[src/rtl/instr_loader_if.sv]
// -----------------------------------------------------------------------------
// instr_loader_if
// Purpose : groups the control, byte-stream and instruction-memory write
//           signals of the program loader into one bundle.
// Signals :
//   start          host -> loader  one-cycle load request
//   program_len    host -> loader  program length in words
//   byte_valid     host -> loader  byte_data is valid
//   byte_data      host -> loader  stream byte
//   byte_ready     loader -> host  loader accepts a byte this cycle
//   mem_write_en   loader -> mem   one-cycle instruction-memory write strobe
//   PC_write       loader -> mem   byte address of the current write
//   instruction_in loader -> mem   assembled 32-bit instruction word
//   core_hold      loader -> core  keep the core in reset
//   busy/done/error loader -> host load status
// Modports: master = host/stream side, slave = loader side.
// -----------------------------------------------------------------------------
interface instr_loader_if #(
  parameter int PC_SIZE = 10
);
  logic                 start;
  logic [PC_SIZE-2:0]   program_len;
  logic                 byte_valid;
  logic [7:0]           byte_data;
  logic                 byte_ready;
  logic                 mem_write_en;
  logic [PC_SIZE-1:0]   PC_write;
  logic [31:0]          instruction_in;
  logic                 core_hold;
  logic                 busy;
  logic                 done;
  logic                 error;

  modport master (
    output start, program_len, byte_valid, byte_data,
    input  byte_ready, mem_write_en, PC_write, instruction_in,
           core_hold, busy, done, error
  );

  modport slave (
    input  start, program_len, byte_valid, byte_data,
    output byte_ready, mem_write_en, PC_write, instruction_in,
           core_hold, busy, done, error
  );
endinterface

[src/rtl/instr_loader.sv]
// -----------------------------------------------------------------------------
// instr_loader
// Purpose : program loader in front of the core's instruction-fetch stage.
//           Packs a byte stream into 32-bit little-endian words, writes each
//           word to consecutive instruction-memory addresses, holds the core
//           in reset while loading and verifies a trailing 8-bit checksum
//           (sum of all program bytes modulo 256).
// Ports   :
//   clock   single clock, all state on the rising edge
//   reset   asynchronous, active-low
//   io_bus  instr_loader_if.slave (stream, memory write port, status)
// -----------------------------------------------------------------------------
module instr_loader #(
  parameter int PC_SIZE   = 10,
  parameter int MAX_WORDS = 2**(PC_SIZE-2)
) (
  input  logic           clock,
  input  logic           reset,
  instr_loader_if.slave  io_bus
);

  typedef enum logic [2:0] {
    IDLE,
    COLLECT,
    WRITE,
    CHECK,
    DONE
  } state_t;

  // Widened so that program_len values above MAX_WORDS compare correctly.
  localparam logic [PC_SIZE-1:0] MAX_WORDS_L = PC_SIZE'(MAX_WORDS);

  state_t               r_state;
  state_t               w_nextState;

  logic [PC_SIZE-2:0]   r_len;
  logic [PC_SIZE-2:0]   r_wordCnt;
  logic [1:0]           r_byteCnt;
  logic [7:0]           r_sum;
  logic [23:0]          r_word;
  logic                 r_error;
  logic [PC_SIZE-1:0]   r_pcWrite;
  logic [31:0]          r_instr;

  logic                 w_byteReady;
  logic                 w_memWriteEn;
  logic                 w_busy;
  logic                 w_done;
  logic                 w_accept;
  logic                 w_startOk;
  logic                 w_tooLong;
  logic                 w_lastByte;
  logic [PC_SIZE-2:0]   w_wordCntNext;
  logic [PC_SIZE-1:0]   w_pcAddr;

  assign w_accept      = io_bus.byte_valid && w_byteReady;
  assign w_startOk     = io_bus.start && ((r_state == IDLE) || (r_state == DONE));
  assign w_tooLong     = {1'b0, io_bus.program_len} > MAX_WORDS_L;
  assign w_lastByte    = (r_byteCnt == 2'd3);
  assign w_wordCntNext = r_wordCnt + 1'b1;
  // word_cnt*4 truncated to the address width; the length check keeps it
  // from ever wrapping.
  assign w_pcAddr      = PC_SIZE'({r_wordCnt, 2'b00});

  // State register. Reset lands in IDLE immediately, which also drops the
  // decoded write strobe without waiting for a clock edge.
  always_ff @(posedge clock or negedge reset) begin
    if (!reset) begin
      r_state <= IDLE;
    end else begin
      r_state <= w_nextState;
    end
  end

  // Next-state logic.
  always_comb begin
    w_nextState = r_state;
    case (r_state)
      IDLE, DONE: begin
        if (io_bus.start) begin
          if (w_tooLong) begin
            w_nextState = DONE;
          end else if (io_bus.program_len == '0) begin
            w_nextState = CHECK;
          end else begin
            w_nextState = COLLECT;
          end
        end
      end
      COLLECT: begin
        if (w_accept && w_lastByte) begin
          w_nextState = WRITE;
        end
      end
      WRITE: begin
        if (w_wordCntNext == r_len) begin
          w_nextState = CHECK;
        end else begin
          w_nextState = COLLECT;
        end
      end
      CHECK: begin
        if (w_accept) begin
          w_nextState = DONE;
        end
      end
      default: w_nextState = IDLE;
    endcase
  end

  // Output decode from the current state.
  always_comb begin
    w_byteReady  = 1'b0;
    w_memWriteEn = 1'b0;
    w_busy       = 1'b0;
    w_done       = 1'b0;
    case (r_state)
      COLLECT: begin
        w_byteReady = 1'b1;
        w_busy      = 1'b1;
      end
      WRITE: begin
        w_memWriteEn = 1'b1;
        w_busy       = 1'b1;
      end
      CHECK: begin
        w_byteReady = 1'b1;
        w_busy      = 1'b1;
      end
      DONE: begin
        w_done = 1'b1;
      end
      default: begin
        w_done = 1'b0;
      end
    endcase
  end

  // Datapath: counters, byte lanes, running sum and the write-port
  // registers. PC_write/instruction_in are loaded together with the 4th
  // byte so they are valid throughout WRITE and hold afterwards, while the
  // lane register is already free to collect the next word.
  always_ff @(posedge clock or negedge reset) begin
    if (!reset) begin
      r_len     <= '0;
      r_wordCnt <= '0;
      r_byteCnt <= '0;
      r_sum     <= '0;
      r_word    <= '0;
      r_error   <= 1'b0;
      r_pcWrite <= '0;
      r_instr   <= '0;
    end else begin
      case (r_state)
        IDLE, DONE: begin
          if (w_startOk) begin
            r_len     <= io_bus.program_len;
            r_wordCnt <= '0;
            r_byteCnt <= '0;
            r_sum     <= '0;
            r_error   <= w_tooLong;
          end
        end
        COLLECT: begin
          if (w_accept) begin
            r_byteCnt <= r_byteCnt + 1'b1;
            r_sum     <= r_sum + io_bus.byte_data;
            case (r_byteCnt)
              2'd0: r_word[7:0]   <= io_bus.byte_data;
              2'd1: r_word[15:8]  <= io_bus.byte_data;
              2'd2: r_word[23:16] <= io_bus.byte_data;
              default: begin
                r_pcWrite <= w_pcAddr;
                r_instr   <= {io_bus.byte_data, r_word};
              end
            endcase
          end
        end
        WRITE: begin
          r_wordCnt <= w_wordCntNext;
          r_byteCnt <= '0;
        end
        CHECK: begin
          if (w_accept) begin
            r_error <= (io_bus.byte_data != r_sum);
          end
        end
        default: begin
          r_byteCnt <= '0;
        end
      endcase
    end
  end

  assign io_bus.byte_ready     = w_byteReady;
  assign io_bus.mem_write_en   = w_memWriteEn;
  assign io_bus.PC_write       = r_pcWrite;
  assign io_bus.instruction_in = r_instr;
  assign io_bus.busy           = w_busy;
  assign io_bus.done           = w_done;
  assign io_bus.error          = r_error;
  // A failed load keeps the core parked until the next start.
  assign io_bus.core_hold      = w_busy || (w_done && r_error);

endmodule
[src/flat_wrapper.sv]
// flat-port wrapper written by rule: the top's interface ports become plain ports
module instr_loader_flat 
#(
  parameter int PC_SIZE   = 10,
  parameter int MAX_WORDS = 2**(PC_SIZE-2)
)
  (clock, reset, io_bus_start, io_bus_program_len, io_bus_byte_valid, io_bus_byte_data, io_bus_byte_ready, io_bus_mem_write_en, io_bus_PC_write, io_bus_instruction_in, io_bus_core_hold, io_bus_busy, io_bus_done, io_bus_error);
  instr_loader_if #(.PC_SIZE(PC_SIZE)) io_bus_i ();
  input  logic clock;
  input  logic reset;
  input wire logic [$bits(io_bus_i.start)-1:0] io_bus_start;
  input wire logic [$bits(io_bus_i.program_len)-1:0] io_bus_program_len;
  input wire logic [$bits(io_bus_i.byte_valid)-1:0] io_bus_byte_valid;
  input wire logic [$bits(io_bus_i.byte_data)-1:0] io_bus_byte_data;
  output wire logic [$bits(io_bus_i.byte_ready)-1:0] io_bus_byte_ready;
  output wire logic [$bits(io_bus_i.mem_write_en)-1:0] io_bus_mem_write_en;
  output wire logic [$bits(io_bus_i.PC_write)-1:0] io_bus_PC_write;
  output wire logic [$bits(io_bus_i.instruction_in)-1:0] io_bus_instruction_in;
  output wire logic [$bits(io_bus_i.core_hold)-1:0] io_bus_core_hold;
  output wire logic [$bits(io_bus_i.busy)-1:0] io_bus_busy;
  output wire logic [$bits(io_bus_i.done)-1:0] io_bus_done;
  output wire logic [$bits(io_bus_i.error)-1:0] io_bus_error;
  assign io_bus_i.start = io_bus_start;
  assign io_bus_i.program_len = io_bus_program_len;
  assign io_bus_i.byte_valid = io_bus_byte_valid;
  assign io_bus_i.byte_data = io_bus_byte_data;
  assign io_bus_byte_ready = io_bus_i.byte_ready;
  assign io_bus_mem_write_en = io_bus_i.mem_write_en;
  assign io_bus_PC_write = io_bus_i.PC_write;
  assign io_bus_instruction_in = io_bus_i.instruction_in;
  assign io_bus_core_hold = io_bus_i.core_hold;
  assign io_bus_busy = io_bus_i.busy;
  assign io_bus_done = io_bus_i.done;
  assign io_bus_error = io_bus_i.error;
  instr_loader #(.PC_SIZE(PC_SIZE), .MAX_WORDS(MAX_WORDS)) u_core (.clock(clock), .reset(reset), .io_bus(io_bus_i));
endmodule
[config.mk]
export PLATFORM = ihp-sg13g2
export DESIGN_NAME = instr_loader_flat
export DESIGN_NICKNAME = d
export VERILOG_FILES = /design/src/rtl/instr_loader_if.sv /design/src/rtl/instr_loader.sv /design/src/flat_wrapper.sv
export SDC_FILE = /design/constraint.sdc
export NUM_CORES = 1
export LEC_CHECK = 0
export BUFFER_PORTS_ARGS = -buffer_cell sg13g2_buf_2
export CAP_MARGIN = 20
export CORE_MARGIN = 20
export CORE_UTILIZATION = 40
export DETAILED_ROUTE_END_ITERATION = 10
export GPL_ROUTABILITY_DRIVEN = 1
export PLACE_DENSITY_LB_ADDON = 0.15
export SETUP_SLACK_MARGIN = 0.2
export SLEW_MARGIN = 20
export SYNTH_ARGS = -nofsm -noshare
export SYNTH_HDL_FRONTEND = slang
export SYNTH_SLANG_ARGS = --single-unit
[constraint.sdc]
create_clock -name clock -period 1.96 [get_ports clock]
set_input_delay 0.588 -clock clock [delete_from_list [all_inputs] [get_ports clock]]
set_output_delay 0.588 -clock clock [all_outputs]
set_load 0.05 [all_outputs]
== After elaboration in Yosys (flattened, before gate mapping) ==
Index checks and enable logic that the tools add are counted.
Operators by class
  $add $sub $neg: 3
  magnitude comparators: 1
  equality and inequality tests: 14
  mux-type cells: 22
  bitwise logic cells: 2
  reduce and logical (&&, ||, !) cells: 26
Operators with widths (number)
  3-bit AND reduction: 8
  9-bit one-hot mux with 2 select lines: 1
  8-bit two-way mux: 2
  8-bit one-hot mux with 2 select lines: 1
  3-bit two-way mux: 4
  3-bit one-hot mux with 4 select lines: 1
  9-bit by 1-bit adder with 9-bit output (second input constant): 1
  9-bit == test: 1
  9-bit greater-than comparator (second input constant): 1
  9-bit logical NOT: 1
  9-bit two-way mux: 1
  8-bit adder: 1
  2-bit two-way mux: 4
  2-bit by 1-bit != test with 1-bit output (second input constant): 4
  8-bit != test: 1
  3-bit by 2-bit == test with 1-bit output (second input constant): 2
  1-bit two-way mux: 6
  2-bit one-hot mux with 3 select lines: 1
  2-bit nonzero test: 3
  3-bit OR reduction: 2
  2-bit == test (second input constant): 2
  1-bit logical AND: 4
  2-bit AND reduction: 2
  2-bit OR reduction: 2
  other kinds (10): 12
Word-level totals
  flip-flop bits (word level): 96
  input bits: 21
  output and inout port bits: 48
  word-level logic and storage cells: 79

== Longest topological paths before layout ==
Gate-level depths: netlist of the first run.
  word-level depth: 7
  gate-level depth with buffers: 9
  depth with buffers taken out: 7

== Least setup slack after synthesis of the first run ==
Ideal clock, no wire load.
  path kind: input to register
  start: in io_bus_byte_data[1]
  end: reg u_core.r_sum[7]
  setup time: 0.131 ns
  data arrival time: 1.504 ns
  required time: 1.829 ns
  slack: 0.324 ns
  stages on the path: 8
  buffers on the path: 1
  cells stage by stage: buf_4 -> a21oi_1 -> a221oi_1 -> o21ai_1 -> nand4_1 -> and4_1 -> mux2_1 -> nand4_1
On the way
  word-level cells in the longest chain between the ends: 3
Ends and longest elaborated chain
  from (decl): RTL line flat_wrapper.sv:14  | input wire logic [$bits(io_bus_i.byte_data)-1:0] io_bus_byte_data;
  8-bit adder: RTL line instr_loader.sv:167  | r_sum <= r_sum + io_bus.byte_data;
  8-bit two-way mux: RTL line instr_loader.sv:165  | if (w_accept) begin
  8-bit one-hot mux with 2 select lines: RTL line instr_loader.sv:154  | case (r_state)
  to (signal assigned): RTL line instr_loader.sv:167
  to (decl): RTL line instr_loader.sv:39  | logic [7:0] r_sum;
No other way between the ends. The select of a mux whose other input is x is not followed.
A chain may end at the register's enable or synchronous reset.

== Final worst setup path of the first run ==
  start: reg u_core.r_state[0]
  end: out io_bus_core_hold
On the way
  word-level cells in the longest chain between the ends: 4
  elaborated cells on any way between the ends: 9
Ends and longest elaborated chain
  from (decl): RTL line instr_loader.sv:33  | state_t r_state;
  from (signal assigned): RTL line instr_loader.sv:71  | r_state <= w_nextState;
  3-bit by 1-bit == test with 1-bit output (tied with other cells): RTL line instr_loader.sv:117  | case (r_state)
  3-bit OR reduction (no line) or 1-bit two-way mux (tied branches)
  1-bit two-way mux or 1-bit logical AND (tied branches): RTL line instr_loader.sv:117, instr_loader.sv:203
  1-bit logical OR (*): RTL line instr_loader.sv:203  | assign io_bus.core_hold = w_busy || (w_done && r_error);
  to (decl): RTL line flat_wrapper.sv:19  | output wire logic [$bits(io_bus_i.core_hold)-1:0] io_bus_core_hold;
Mark *: on every way between the ends. The rest lies on a longest branch, timed or not.

==> results of run 1 <==
## registers in the layout (all words and copies together), names as in the netlist
register / cells
u_core.io_bus.PC_write: 8
u_core.io_bus.error: 1
u_core.io_bus.instruction_in: 32
u_core.r_byteCnt: 2
u_core.r_len: 9
u_core.r_state: 3
u_core.r_sum: 8
u_core.r_word: 24
u_core.r_wordCnt: 9
## worst max-delay path: stages, from the launching register on
cell      delay, ns
dfrbpq_1       0.21
nor2_1         0.17
and2_1         0.14
a21o_1         0.10
buf_2          0.14
## worst paths after layout
| kind | start | endpoint | depth (start not counted) |
|---|---|---|---|
| hold / removal | u_core.r_word[13]$_DFFE_PN0P_ | u_core.r_word[13]$_DFFE_PN0P_ | 2 |
| setup / recovery | u_core.r_state[0]$_DFFE_PN0P_ | io_bus_core_hold | 4 |
| setup reg to reg | u_core.r_wordCnt[2]$_DFFE_PN0P_ | u_core.r_state[1]$_DFFE_PN0P_ | 7 |
| hold reg to reg | u_core.r_word[13]$_DFFE_PN0P_ | u_core.r_word[13]$_DFFE_PN0P_ | 2 |
| max in group asynchronous | reset | u_core.r_wordCnt[3]$_DFFE_PN0P_ | 3 |
| min in group asynchronous | reset | u_core.r_word[21]$_DFFE_PN0P_ | 2 |
## where the power goes
| group | internal [mW] | switching, mW |
|---|---|---|
| combinational | 0.690 | 0.867 |
| sequential | 3.45 | 0.282 |
| clock | 1.22 | 0.573 |
| total | 5.36 | 1.72 |
## layout make-up
cell class              count  area (um^2)
inverters                   7         39.9
tie cells                   2         14.5
repair buffers            116         1010
fillers                  1226        11200
flip-flops and latches     96         4700
multi-input cells         290         3450
clock buffers              17          749
## synth_stat cells, types with 8 or more instances
cell / n
nor2b_1: 8
o21ai_1: 36
nand3_1: 13
nand2_1: 35
a21oi_1: 19
dfrbpq_1: 96
buf_1: 10
buf_2: 8
buf_4: 8
mux2_1: 72
xnor2_1: 10
buf_8: 8
nor2_1: 25
## kinds of logic after synthesis
logic type | Yosys count | synth area share
other | 1 | 0.000830
AO/OA/AOI/OAI | 71 | 0.0801
multiplexers | 76 | 0.159
flip-flops | 96 | 0.538
buffers and inverters | 43 | 0.0664
XOR/XNOR | 17 | 0.0282
AND/OR/NAND/NOR | 126 | 0.128
## per-stage QoR
step                TNS (ns)  area [um^2]  worst slack, ns  instances
floorplan                  0         8750            0.324        431
global placement           0         9200            0.190        508
detailed placement   -0.0343         9200         -0.00952        509
CTS                        0         9950            0.231        526
global route               0         9970            0.206        528
finish                     0         9970            0.315        528
## timing repair
item / in CTS / in global routing
resized for setup: 0 / 1
endpoints found under the setup margin: 0 / 10
endpoints found under the hold margin: 0 / 0
setup buffers: 0 / 2
## layer usage
metal | track usage | part of all wire | vias to the layer above
Metal4 | 0 | 0.0066 | 0
Metal1 | - | - | 1763
Metal5 | 0 | 0 | -
Metal2 | 0.141 | 0.51 | 1496
Metal3 | 0.104 | 0.49 | 33
==> metrics, run 1 <==
outcome=complete, but fails checks; failing checks=max-fanout violations; worst hold path class=flip-flop to flip-flop; Mapped Area=around 8700 um^2; Startpoint Class=flip-flop; Fmax=608 MHz; most common cell after layout, fill and taps aside=dfrbpq_1; CTS Buffer Depth=2; Metal4 WL post-DR=between 100 and 150 um; endpoints failing setup=0; post-synth cell types=37; die area=35300 um^2; pins over their fanout limit=1; Synth top area share=0.538; initial antenna violation count=0; vias in the first global route=3551; critical path endpoint category=output pin; Metal3 wire length=~7.5 mm; DRC=0; vias per std cell=6.23; Final nets=551; WL Metal2=7.82 mm; Worst-path clk slew=0.03 ns; Most used DFF post-synth=dfrbpq_1; Max Slew Vio Count=0; #FFs+latches synth=96; Hold Fails Final Rpt=0; hold buffer count at CTS=0; TritonCTS clock tree=built; CTS Buf Count=17; Crit path arrival time=1.06 ns; flop2flop setup slack=0.39 ns; Max Cap Viol=0; Chip Width=188 um; clock period minus worst slack=~1.6 ns; Hold WS=0.282 ns; Top-Level Pins=~70; clock root cell=buf_8; # Taps=0; number of port buffers=66; H-tree depth=4; DP HPWL=11.8 mm; CP Class=flip-flop to output pin; average cell area after synthesis=20.3 um^2; Setup Skew=0.00551 ns; Wirelength per Cell=29.2 um; power density cells=roughly 710 nW/um^2; largest net degree at the start of global routing=17; First-pass DRT Iterations=4; Peak VDD IR=roughly 6500 uV; LEAKAGE=760 nW; P&R area growth vs syn=14.1%; fin crit share=0.839; Congestion Overflow GR=0; post-route ant nets=0; RSZ-0062 raised after global routing=false; GRT Overall Usage=0.0601; Iter 0 DRT Violations=a little under 200; Least-Margin Pin Slew=between 0.2 and 0.3 ns; gpl congestion=approximately 0.52; layout cell share with drive strength beyond 1=0.197; Final Core Density=0.471; routed wire length=between 15 and 20 mm; crit path max fanout=6; dominant cells by area after synthesis=dfrbpq_1 54%, mux2_1 15%, o21ai_1 3.7%, nand2_1 2.9%, buf_8 2.2%; Slew HR=0.891; CTS sink count=96; chip height=188 um; worst-skew pair later-pin latency=approximately 0.3 ns; Req. time, crit path=1.37 ns; Syn Inst Count=430; core region area=21200 um^2; Seq/Total Area, Yosys=0.538; Antenna Cells=0; Starting Density=0.413; most frequent cells in the layout=96 x dfrbpq_1, 72 x mux2_1, 70 x buf_2; Synth area leader=dfrbpq_1; total number of vias=between 3000 and 4000; Rows=38; Ys Warns=1; first-pass GRT wire length=24.2 mm; Pwr Total=7.08 mW
Note: power is estimated with default switching activity, not from simulation.
==> run 2: changes to the inputs <==
- clock period: 1.96 -> 1.3 ns (I/O delays scaled with it)
==> run 2 against run 1 <==
Compared with the run above:
- the flow finishes with violations (max-fanout violations, negative setup slack)
- register-to-register slack got worse by 0.39 ns
- cell count up 18%
- critical endpoint unchanged
- cell area increased by 13%
==> metrics, run 2 (synthesis gave the netlist of run 1 again) <==
Chip Width=188 um (unchanged); die area=35300 um^2 (unchanged); pins over their fanout limit=1 (unchanged); Congestion Overflow GR=0 (unchanged); critical path endpoint category=output pin; Iter 0 DRT Violations=203 (+3.6%); H-tree depth=4 (unchanged); LEAKAGE=705 nW (-7.2%); Least-Margin Pin Slew=0.203 ns (-0.0688 ns); First-pass DRT Iterations=4 (unchanged); clock root cell=buf_8; Final Cell Area=11300 um^2 (+13%); Crit-path slowest cell=dfrbpq_1; most frequent cells in the layout=98 x buf_1, 88 x dfrbpq_1, 81 x buf_2; core region area=21200 um^2 (unchanged); Final Core Density=0.534 (+0.0627); Sw Share=0.243 (about the same); routed wire length=16.1 mm (+4.8%); layout cell share with drive strength beyond 1=0.283 (+0.0864); outcome=complete, but fails checks; CTS sink count=96 (unchanged); Critical path buffers and inverters=2 (+1); Final nets=644 (+17%); CTS Buffer Depth=2 (unchanged); Starting Density=0.413 (unchanged); hold buffer count at CTS=0 (unchanged); P&R area growth vs syn=29.2%; Peak VDD IR=46100 uV (+610%); Pwr Total=11.5 mW (+63%); Max Cap Viol=0 (unchanged); crit path max fanout=3 (-3); endpoints failing setup=2 (+2); vias in the first global route=3763 (+6.0%); RSZ-0062 raised after global routing=true; number of port buffers=66 (unchanged); final worst slack=-0.0430 ns (-0.358 ns); power density cells=1020 nW/um^2 (+43%); Fmax=745 MHz; DRC=0 (unchanged); Crit path arrival time=0.95 ns (-0.11 ns); total number of vias=3630 (+10%); Combinational Power Share=0.278 (+0.058); CTS Buf Count=17 (unchanged); CP Class=flip-flop to output pin; vias per std cell=5.85 (-6.2%); Req. time, crit path=0.91 ns (-0.46 ns); most common cell after layout, fill and taps aside=buf_1; CP top delay family=simple AND/OR/NAND/NOR gates; Rows=38 (unchanged); clock period minus worst slack=~1.3 ns; chip height=188 um (unchanged); CP peak stage delay=0.17 ns (-0.04 ns); DP HPWL=12.1 mm (+2.3%); first-pass GRT wire length=24.9 mm (+2.8%); GRT Overall Usage=0.0617 (+0.00154); Hold Fails Final Rpt=0 (unchanged); fin crit share=1.03; Max Slew Vio Count=0 (unchanged); critical-path cell list=buf_2 > nor2_2 > and2_2 > a21o_2 > buf_8; failing checks=max-fanout violations, negative setup slack; DP Area=9650 um^2 (+4.9%); Setup Skew=0.00864 ns (+0.00313 ns); Top-Level Pins=69 (unchanged); NetSw=2.80 mW (+63%); Clk pwr share=0.233 (-0.020); Slew HR=0.919 (+0.0275); DP Worst Slack=-0.256 ns (-0.247 ns); initial antenna violation count=0 (unchanged); worst-skew pair later-pin latency=0.30 ns (about the same); # Taps=0 (unchanged); Wirelength per Cell=26.0 um (-11%); TritonCTS clock tree=built; post-route ant nets=0 (unchanged); Int Power=8.72 mW (+63%); Antenna Cells=0 (unchanged); max reg flops=32 (unchanged); Worst-path clk slew=0.03 ns (about the same); fraction of power consumed by sequential logic=0.489 (-0.038); largest net degree at the start of global routing=17 (unchanged); worst hold path class=flip-flop to flip-flop; # fillers=1158 (-5.5%); gpl congestion=0.508 (-2.9%); Startpoint Class=flip-flop
-- run 2: cell types whose count changed in the layout (fill, tap and decap cells not counted), moves of 5 or more --
cell      before  now
nand2_1       35   28
buf_4          1    7
dfrbpq_1      96   88
buf_8          3   18
buf_2         70   81
buf_1         43   98
and2_1         7    2
nand2_2        3   10
dfrbpq_2       0    8
and2_2         0    5
buf_16        16   22
-- run 2: tightest hold or removal path: stages, from the launching register on --
cell	delay, ns
dfrbpq_1	0.19
nand2_2	0.03
o21ai_1	0.04
-- run 2: worst paths after layout --
kind                                          startpoint  slack (ns)                                      endpoint  cells past startpoint
max                        u_core.r_state[0]$_DFFE_PN0P_       -0.04                              io_bus_core_hold                      5
min                        u_core.r_word[21]$_DFFE_PN0P_        0.29                 u_core.r_word[21]$_DFFE_PN0P_                      2
max reg2reg                  u_core.r_sum[2]$_DFFE_PN0P_           0                   u_core.r_sum[7]$_DFFE_PN0P_                      8
min reg2reg                u_core.r_word[21]$_DFFE_PN0P_        0.29                 u_core.r_word[21]$_DFFE_PN0P_                      2
max in group asynchronous                          reset        0.52         u_core.io_bus.PC_write[3]$_DFFE_PN0P_                      3
min in group asynchronous                          reset        0.37  u_core.io_bus.instruction_in[21]$_DFFE_PN0P_                      1
-- run 2: repair_timing --
action	4_1_cts	5_1_grt
resized for setup	44	39
setup buffers	18	33
pin swaps	22	23
endpoints found under the setup margin	87	89
-- run 2: power groups by stage --
stage / combinational, mW / sequential (mW) / clock (mW)
after floorplan: 1.92 / 5.77 / 0
after global placement: 2.52 / 5.64 / 0
after detailed placement: 2.55 / 5.66 / 0
after CTS: 2.87 / 5.64 / 2.73
after global routing: 3.47 / 5.72 / 2.83
final: 3.20 / 5.63 / 2.68
-- run 2: layout make-up --
| type | instances | area, um^2 | share of cell area |
|---|---|---|---|
| Inverter | 7 | 43.5 | 0.00385 |
| Clock buffer | 17 | 749 | 0.0663 |
| Sequential cell | 96 | 4720 | 0.418 |
| Multi-Input combinational cell | 290 | 3550 | 0.314 |
| Tie cell | 2 | 14.5 | 0.00128 |
| Timing Repair Buffer | 209 | 2220 | 0.197 |
-- run 2: stage by stage --
stage               setup TNS [ns]  cells  hold slack, ns
CTS                        -0.0923    588           0.281
global placement            -0.701    553           0.285
global route                -0.709    621           0.282
finish                     -0.0447    621           0.290
floorplan                   -0.123    431           0.263
detailed placement           -1.45    553           0.286
-- run 2: routing by layer --
| layer | wire [um] | vias up | global-route usage |
|---|---|---|---|
| Metal5 | 0 | - | 0 |
| Metal4 | 248 | 0 | 0 |
| Metal3 | 7360 | 54 | 0.104 |
| Metal2 | 8530 | 1607 | 0.148 |
| Metal1 | - | 1969 | - |
==> run 3: changes to the inputs <==
- ABC_AREA: not set -> 1
- CORE_MARGIN: 20 -> 24
- clock period: 1.3 -> 1.71 ns (I/O delays scaled with it)
==> run 3 against run 2 <==
Compared with the run above:
- the flow finishes with violations (max-fanout violations)
- non-clock buffer count fell by 87
- routed wire length fell by 12%
- hold slack is essentially flat
- die area fell by 0.69%
- critical path type is now primary input to flip-flop
- critical endpoint is now u_core.r_sum[2]$_DFFE_PN0P_
- highest routed layer is now Metal5
==> metrics, run 3 <==
outcome=complete, but fails checks; failing checks=max-fanout violations; Crit path arrival time=1.69 ns (+0.74 ns); First-pass DRT Iterations=4 (unchanged); gpl congestion=0.486 (-4.4%); RSZ-0062 raised after global routing=true; Synth area leader=dfrbpq_1; post-route setup TNS=0 ns (+0.0447 ns); Peak VDD IR=8980 uV (-81%); routed wire length=14.2 mm (-12%); Mapped Area=7750 um^2 (-11%); LEAKAGE=647 nW (-8.2%); Wirelength per Cell=26.1 um (+0.44%); pins over their fanout limit=1 (unchanged); vias in the first global route=3304 (-12%); Synth top area share=0.607 (+0.0689); final worst slack=0.187 ns (+0.230 ns); Seq/Total Area, Yosys=0.607 (+0.0689); most frequent cell after synthesis=dfrbpq_1; most common cell after layout, fill and taps aside=dfrbpq_1; XOR/XNOR share of the synthesized area=0.0375 (+0.00923); die area=35000 um^2 (-0.69%); CTS Buffer Depth=2 (unchanged); clock period minus worst slack=roughly 1.5 ns; # Taps=0 (unchanged); critical path endpoint category=flip-flop; H-tree depth=4 (unchanged); Syn Inst Count=417 (-3.0%); Congestion Overflow GR=0 (unchanged); Final nets=566 (-12%); max reg flops=32 (unchanged); initial antenna violation count=0 (unchanged); chip height=187 um (-0.34%); Setup Skew=0.00207 ns (-0.00657 ns); # fillers=1083 (-6.5%); number of port buffers=66 (unchanged); first-pass GRT wire length=21.3 mm (-14%); Metal4 WL post-DR=124 um (-50%); dominant cells by area after synthesis=dfrbpq_1 61%, nand2_1 8.0%, o21ai_1 7.6%, mux2_1 7.5%, inv_1 2.7%; WL Metal2=6.87 mm (-19%); CP Class=primary input to flip-flop; Max Slew Vio Count=0 (unchanged); Ys Warns=1 (unchanged); average cell area after synthesis=18.6 um^2 (-8.6%); Top-Level Pins=69 (unchanged); Worst-path clk slew=0.03 ns (about the same); DP HPWL=11.0 mm (-9.6%); Max Cap Viol=0 (unchanged); top cells by count, synth=96 x dfrbpq_1, 85 x nand2_1, 65 x o21ai_1; CTS sink count=96 (unchanged); mux cell area share after synthesis=0.0749 (-0.0837); fin crit share=0.891; Slew HR=0.868 (-0.0508); Least-Margin Pin Slew=0.331 ns (+0.127 ns); Chip Width=187 um (-0.34%); Starting Density=0.411 (-0.00248); post-synthesis compound-gate area fraction=0.0859 (+0.00583); worst hold path class=flip-flop to flip-flop; most frequent cells in the layout=94 x dfrbpq_1, 82 x nand2_1, 67 x buf_2; largest net degree at the start of global routing=17 (unchanged); DP Worst Slack=0.0570 ns (+0.313 ns); GRT Overall Usage=0.0553 (-0.00635); total number of vias=3132 (-14%); Most used DFF post-synth=dfrbpq_1; Metal3 wire length=7.16 mm (-2.7%); Fmax=656 MHz; area fraction in and, or, nand and nor cells after synthesis=0.145 (+0.0171); clock root cell=buf_8; CTS Buf Count=17 (unchanged); Iter 0 DRT Violations=147 (-28%); endpoints failing setup=0 (-2); Startpoint Class=primary input; combinational family with the most area after synthesis=simple AND/OR/NAND/NOR gates; crit path max fanout=3 (unchanged); Req. time, crit path=1.87 ns (+0.96 ns); DRC=0 (unchanged); Hold Fails Final Rpt=0 (unchanged); layout cell share with drive strength beyond 1=0.197 (-0.0864); worst-skew pair later-pin latency=0.29 ns (about the same); Antenna Cells=0 (unchanged); P&R area growth vs syn=21.7%; TritonCTS clock tree=built; post-synth cell types=26 (-30%); vias per std cell=5.77 (-1.3%); post-route ant nets=0 (unchanged); core region area=18900 um^2 (-11%); Max Used Layer=Metal5; Rows=36 (-5.3%); #FFs+latches synth=96 (unchanged); power density cells=771 nW/um^2 (-24%)
run 3: cell count changes after synthesis, moves of 7 or more:
cell     previous run  this run
mux2_1             72        32
a21oi_1            19         7
buf_8               8         1
inv_1               6        39
nand2_1            35        85
and2_1              7         0
o21ai_1            36        65
run 3: area by class of cell:
class                           instances  area, um^2  area share
Multi-Input combinational cell        267        2690       0.285
Timing Repair Buffer                  122        1060       0.112
Inverter                               39         214      0.0227
Sequential cell                        96        4710       0.499
Tie cell                                2        14.5     0.00154
Clock buffer                           17         749      0.0795
run 3: metrics by stage:
| stage | power (mW) | area, um^2 | util | instances | hold WS (ns) |
|---|---|---|---|---|---|
| finish | 7.27 | 9430 | 0.499 | 543 | 0.290 |
| global route | 7.58 | 9430 | 0.499 | 543 | 0.306 |
| CTS | 7.26 | 9280 | 0.491 | 527 | 0.294 |
| detailed placement | 5.18 | 8510 | 0.451 | 508 | 0.284 |
| global placement | 5.16 | 8510 | 0.451 | 508 | 0.278 |
| floorplan | 4.80 | 7760 | - | 418 | 0.266 |
run 3: critical path: stages:
cell	delay [ns]
buf_2	0.07
nor2_1	0.09
o21ai_1	0.10
nand2_1	0.07
buf_1	0.09
buf_1	0.07
buf_1	0.07
buf_1	0.07
buf_1	0.06
buf_1	0.07
buf_1	0.08
buf_1	0.09
buf_1	0.07
buf_1	0.06
nand2_1	0.04
o21ai_1	0.09
run 3: final timing paths:
kind                       cells past startpoint  slack [ns]                               to                          from
hold reg to reg                                2        0.29     u_core.r_word[4]$_DFFE_PN0P_  u_core.r_word[4]$_DFFE_PN0P_
setup / recovery                              16        0.19      u_core.r_sum[2]$_DFFE_PN0P_           io_bus_byte_data[1]
min in group asynchronous                      1        0.44     u_core.r_word[8]$_DFFE_PN0P_                         reset
max in group asynchronous                      3        0.80  u_core.r_wordCnt[1]$_DFFE_PN0P_                         reset
hold / removal                                 2        0.29     u_core.r_word[4]$_DFFE_PN0P_  u_core.r_word[4]$_DFFE_PN0P_
setup reg to reg                              15        0.27      u_core.r_sum[2]$_DFFE_PN0P_   u_core.r_sum[0]$_DFFE_PN0P_
run 3: per-layer routing:
layer	up-vias	GRT usage
Metal2	1399	0.119
Metal3	30	0.104
Metal4	2	0
Metal1	1701	-
Metal5	-	0
run 3: logic make-up after synthesis:
group                  after synthesis
AO/OA/AOI/OAI                       73
XOR/XNOR                            20
buffers and inverters               53
flip-flops                          96
multiplexers                        32
other                                1
AND/OR/NAND/NOR                    142
run 3: what timing repair did:
item	in CTS	in global routing
resized for setup	1	9
hold buffers	0	0
setup endpoints to repair	2	37
setup buffers	2	16
pin swaps	1	6
run 3: report_power, final:
group,switching (mW),total [mW],internal (mW)
clock network,0.646,2.04,1.40
logic,0.815,1.30,0.481
registers,0.208,3.93,3.72
total,1.67,7.27,5.60
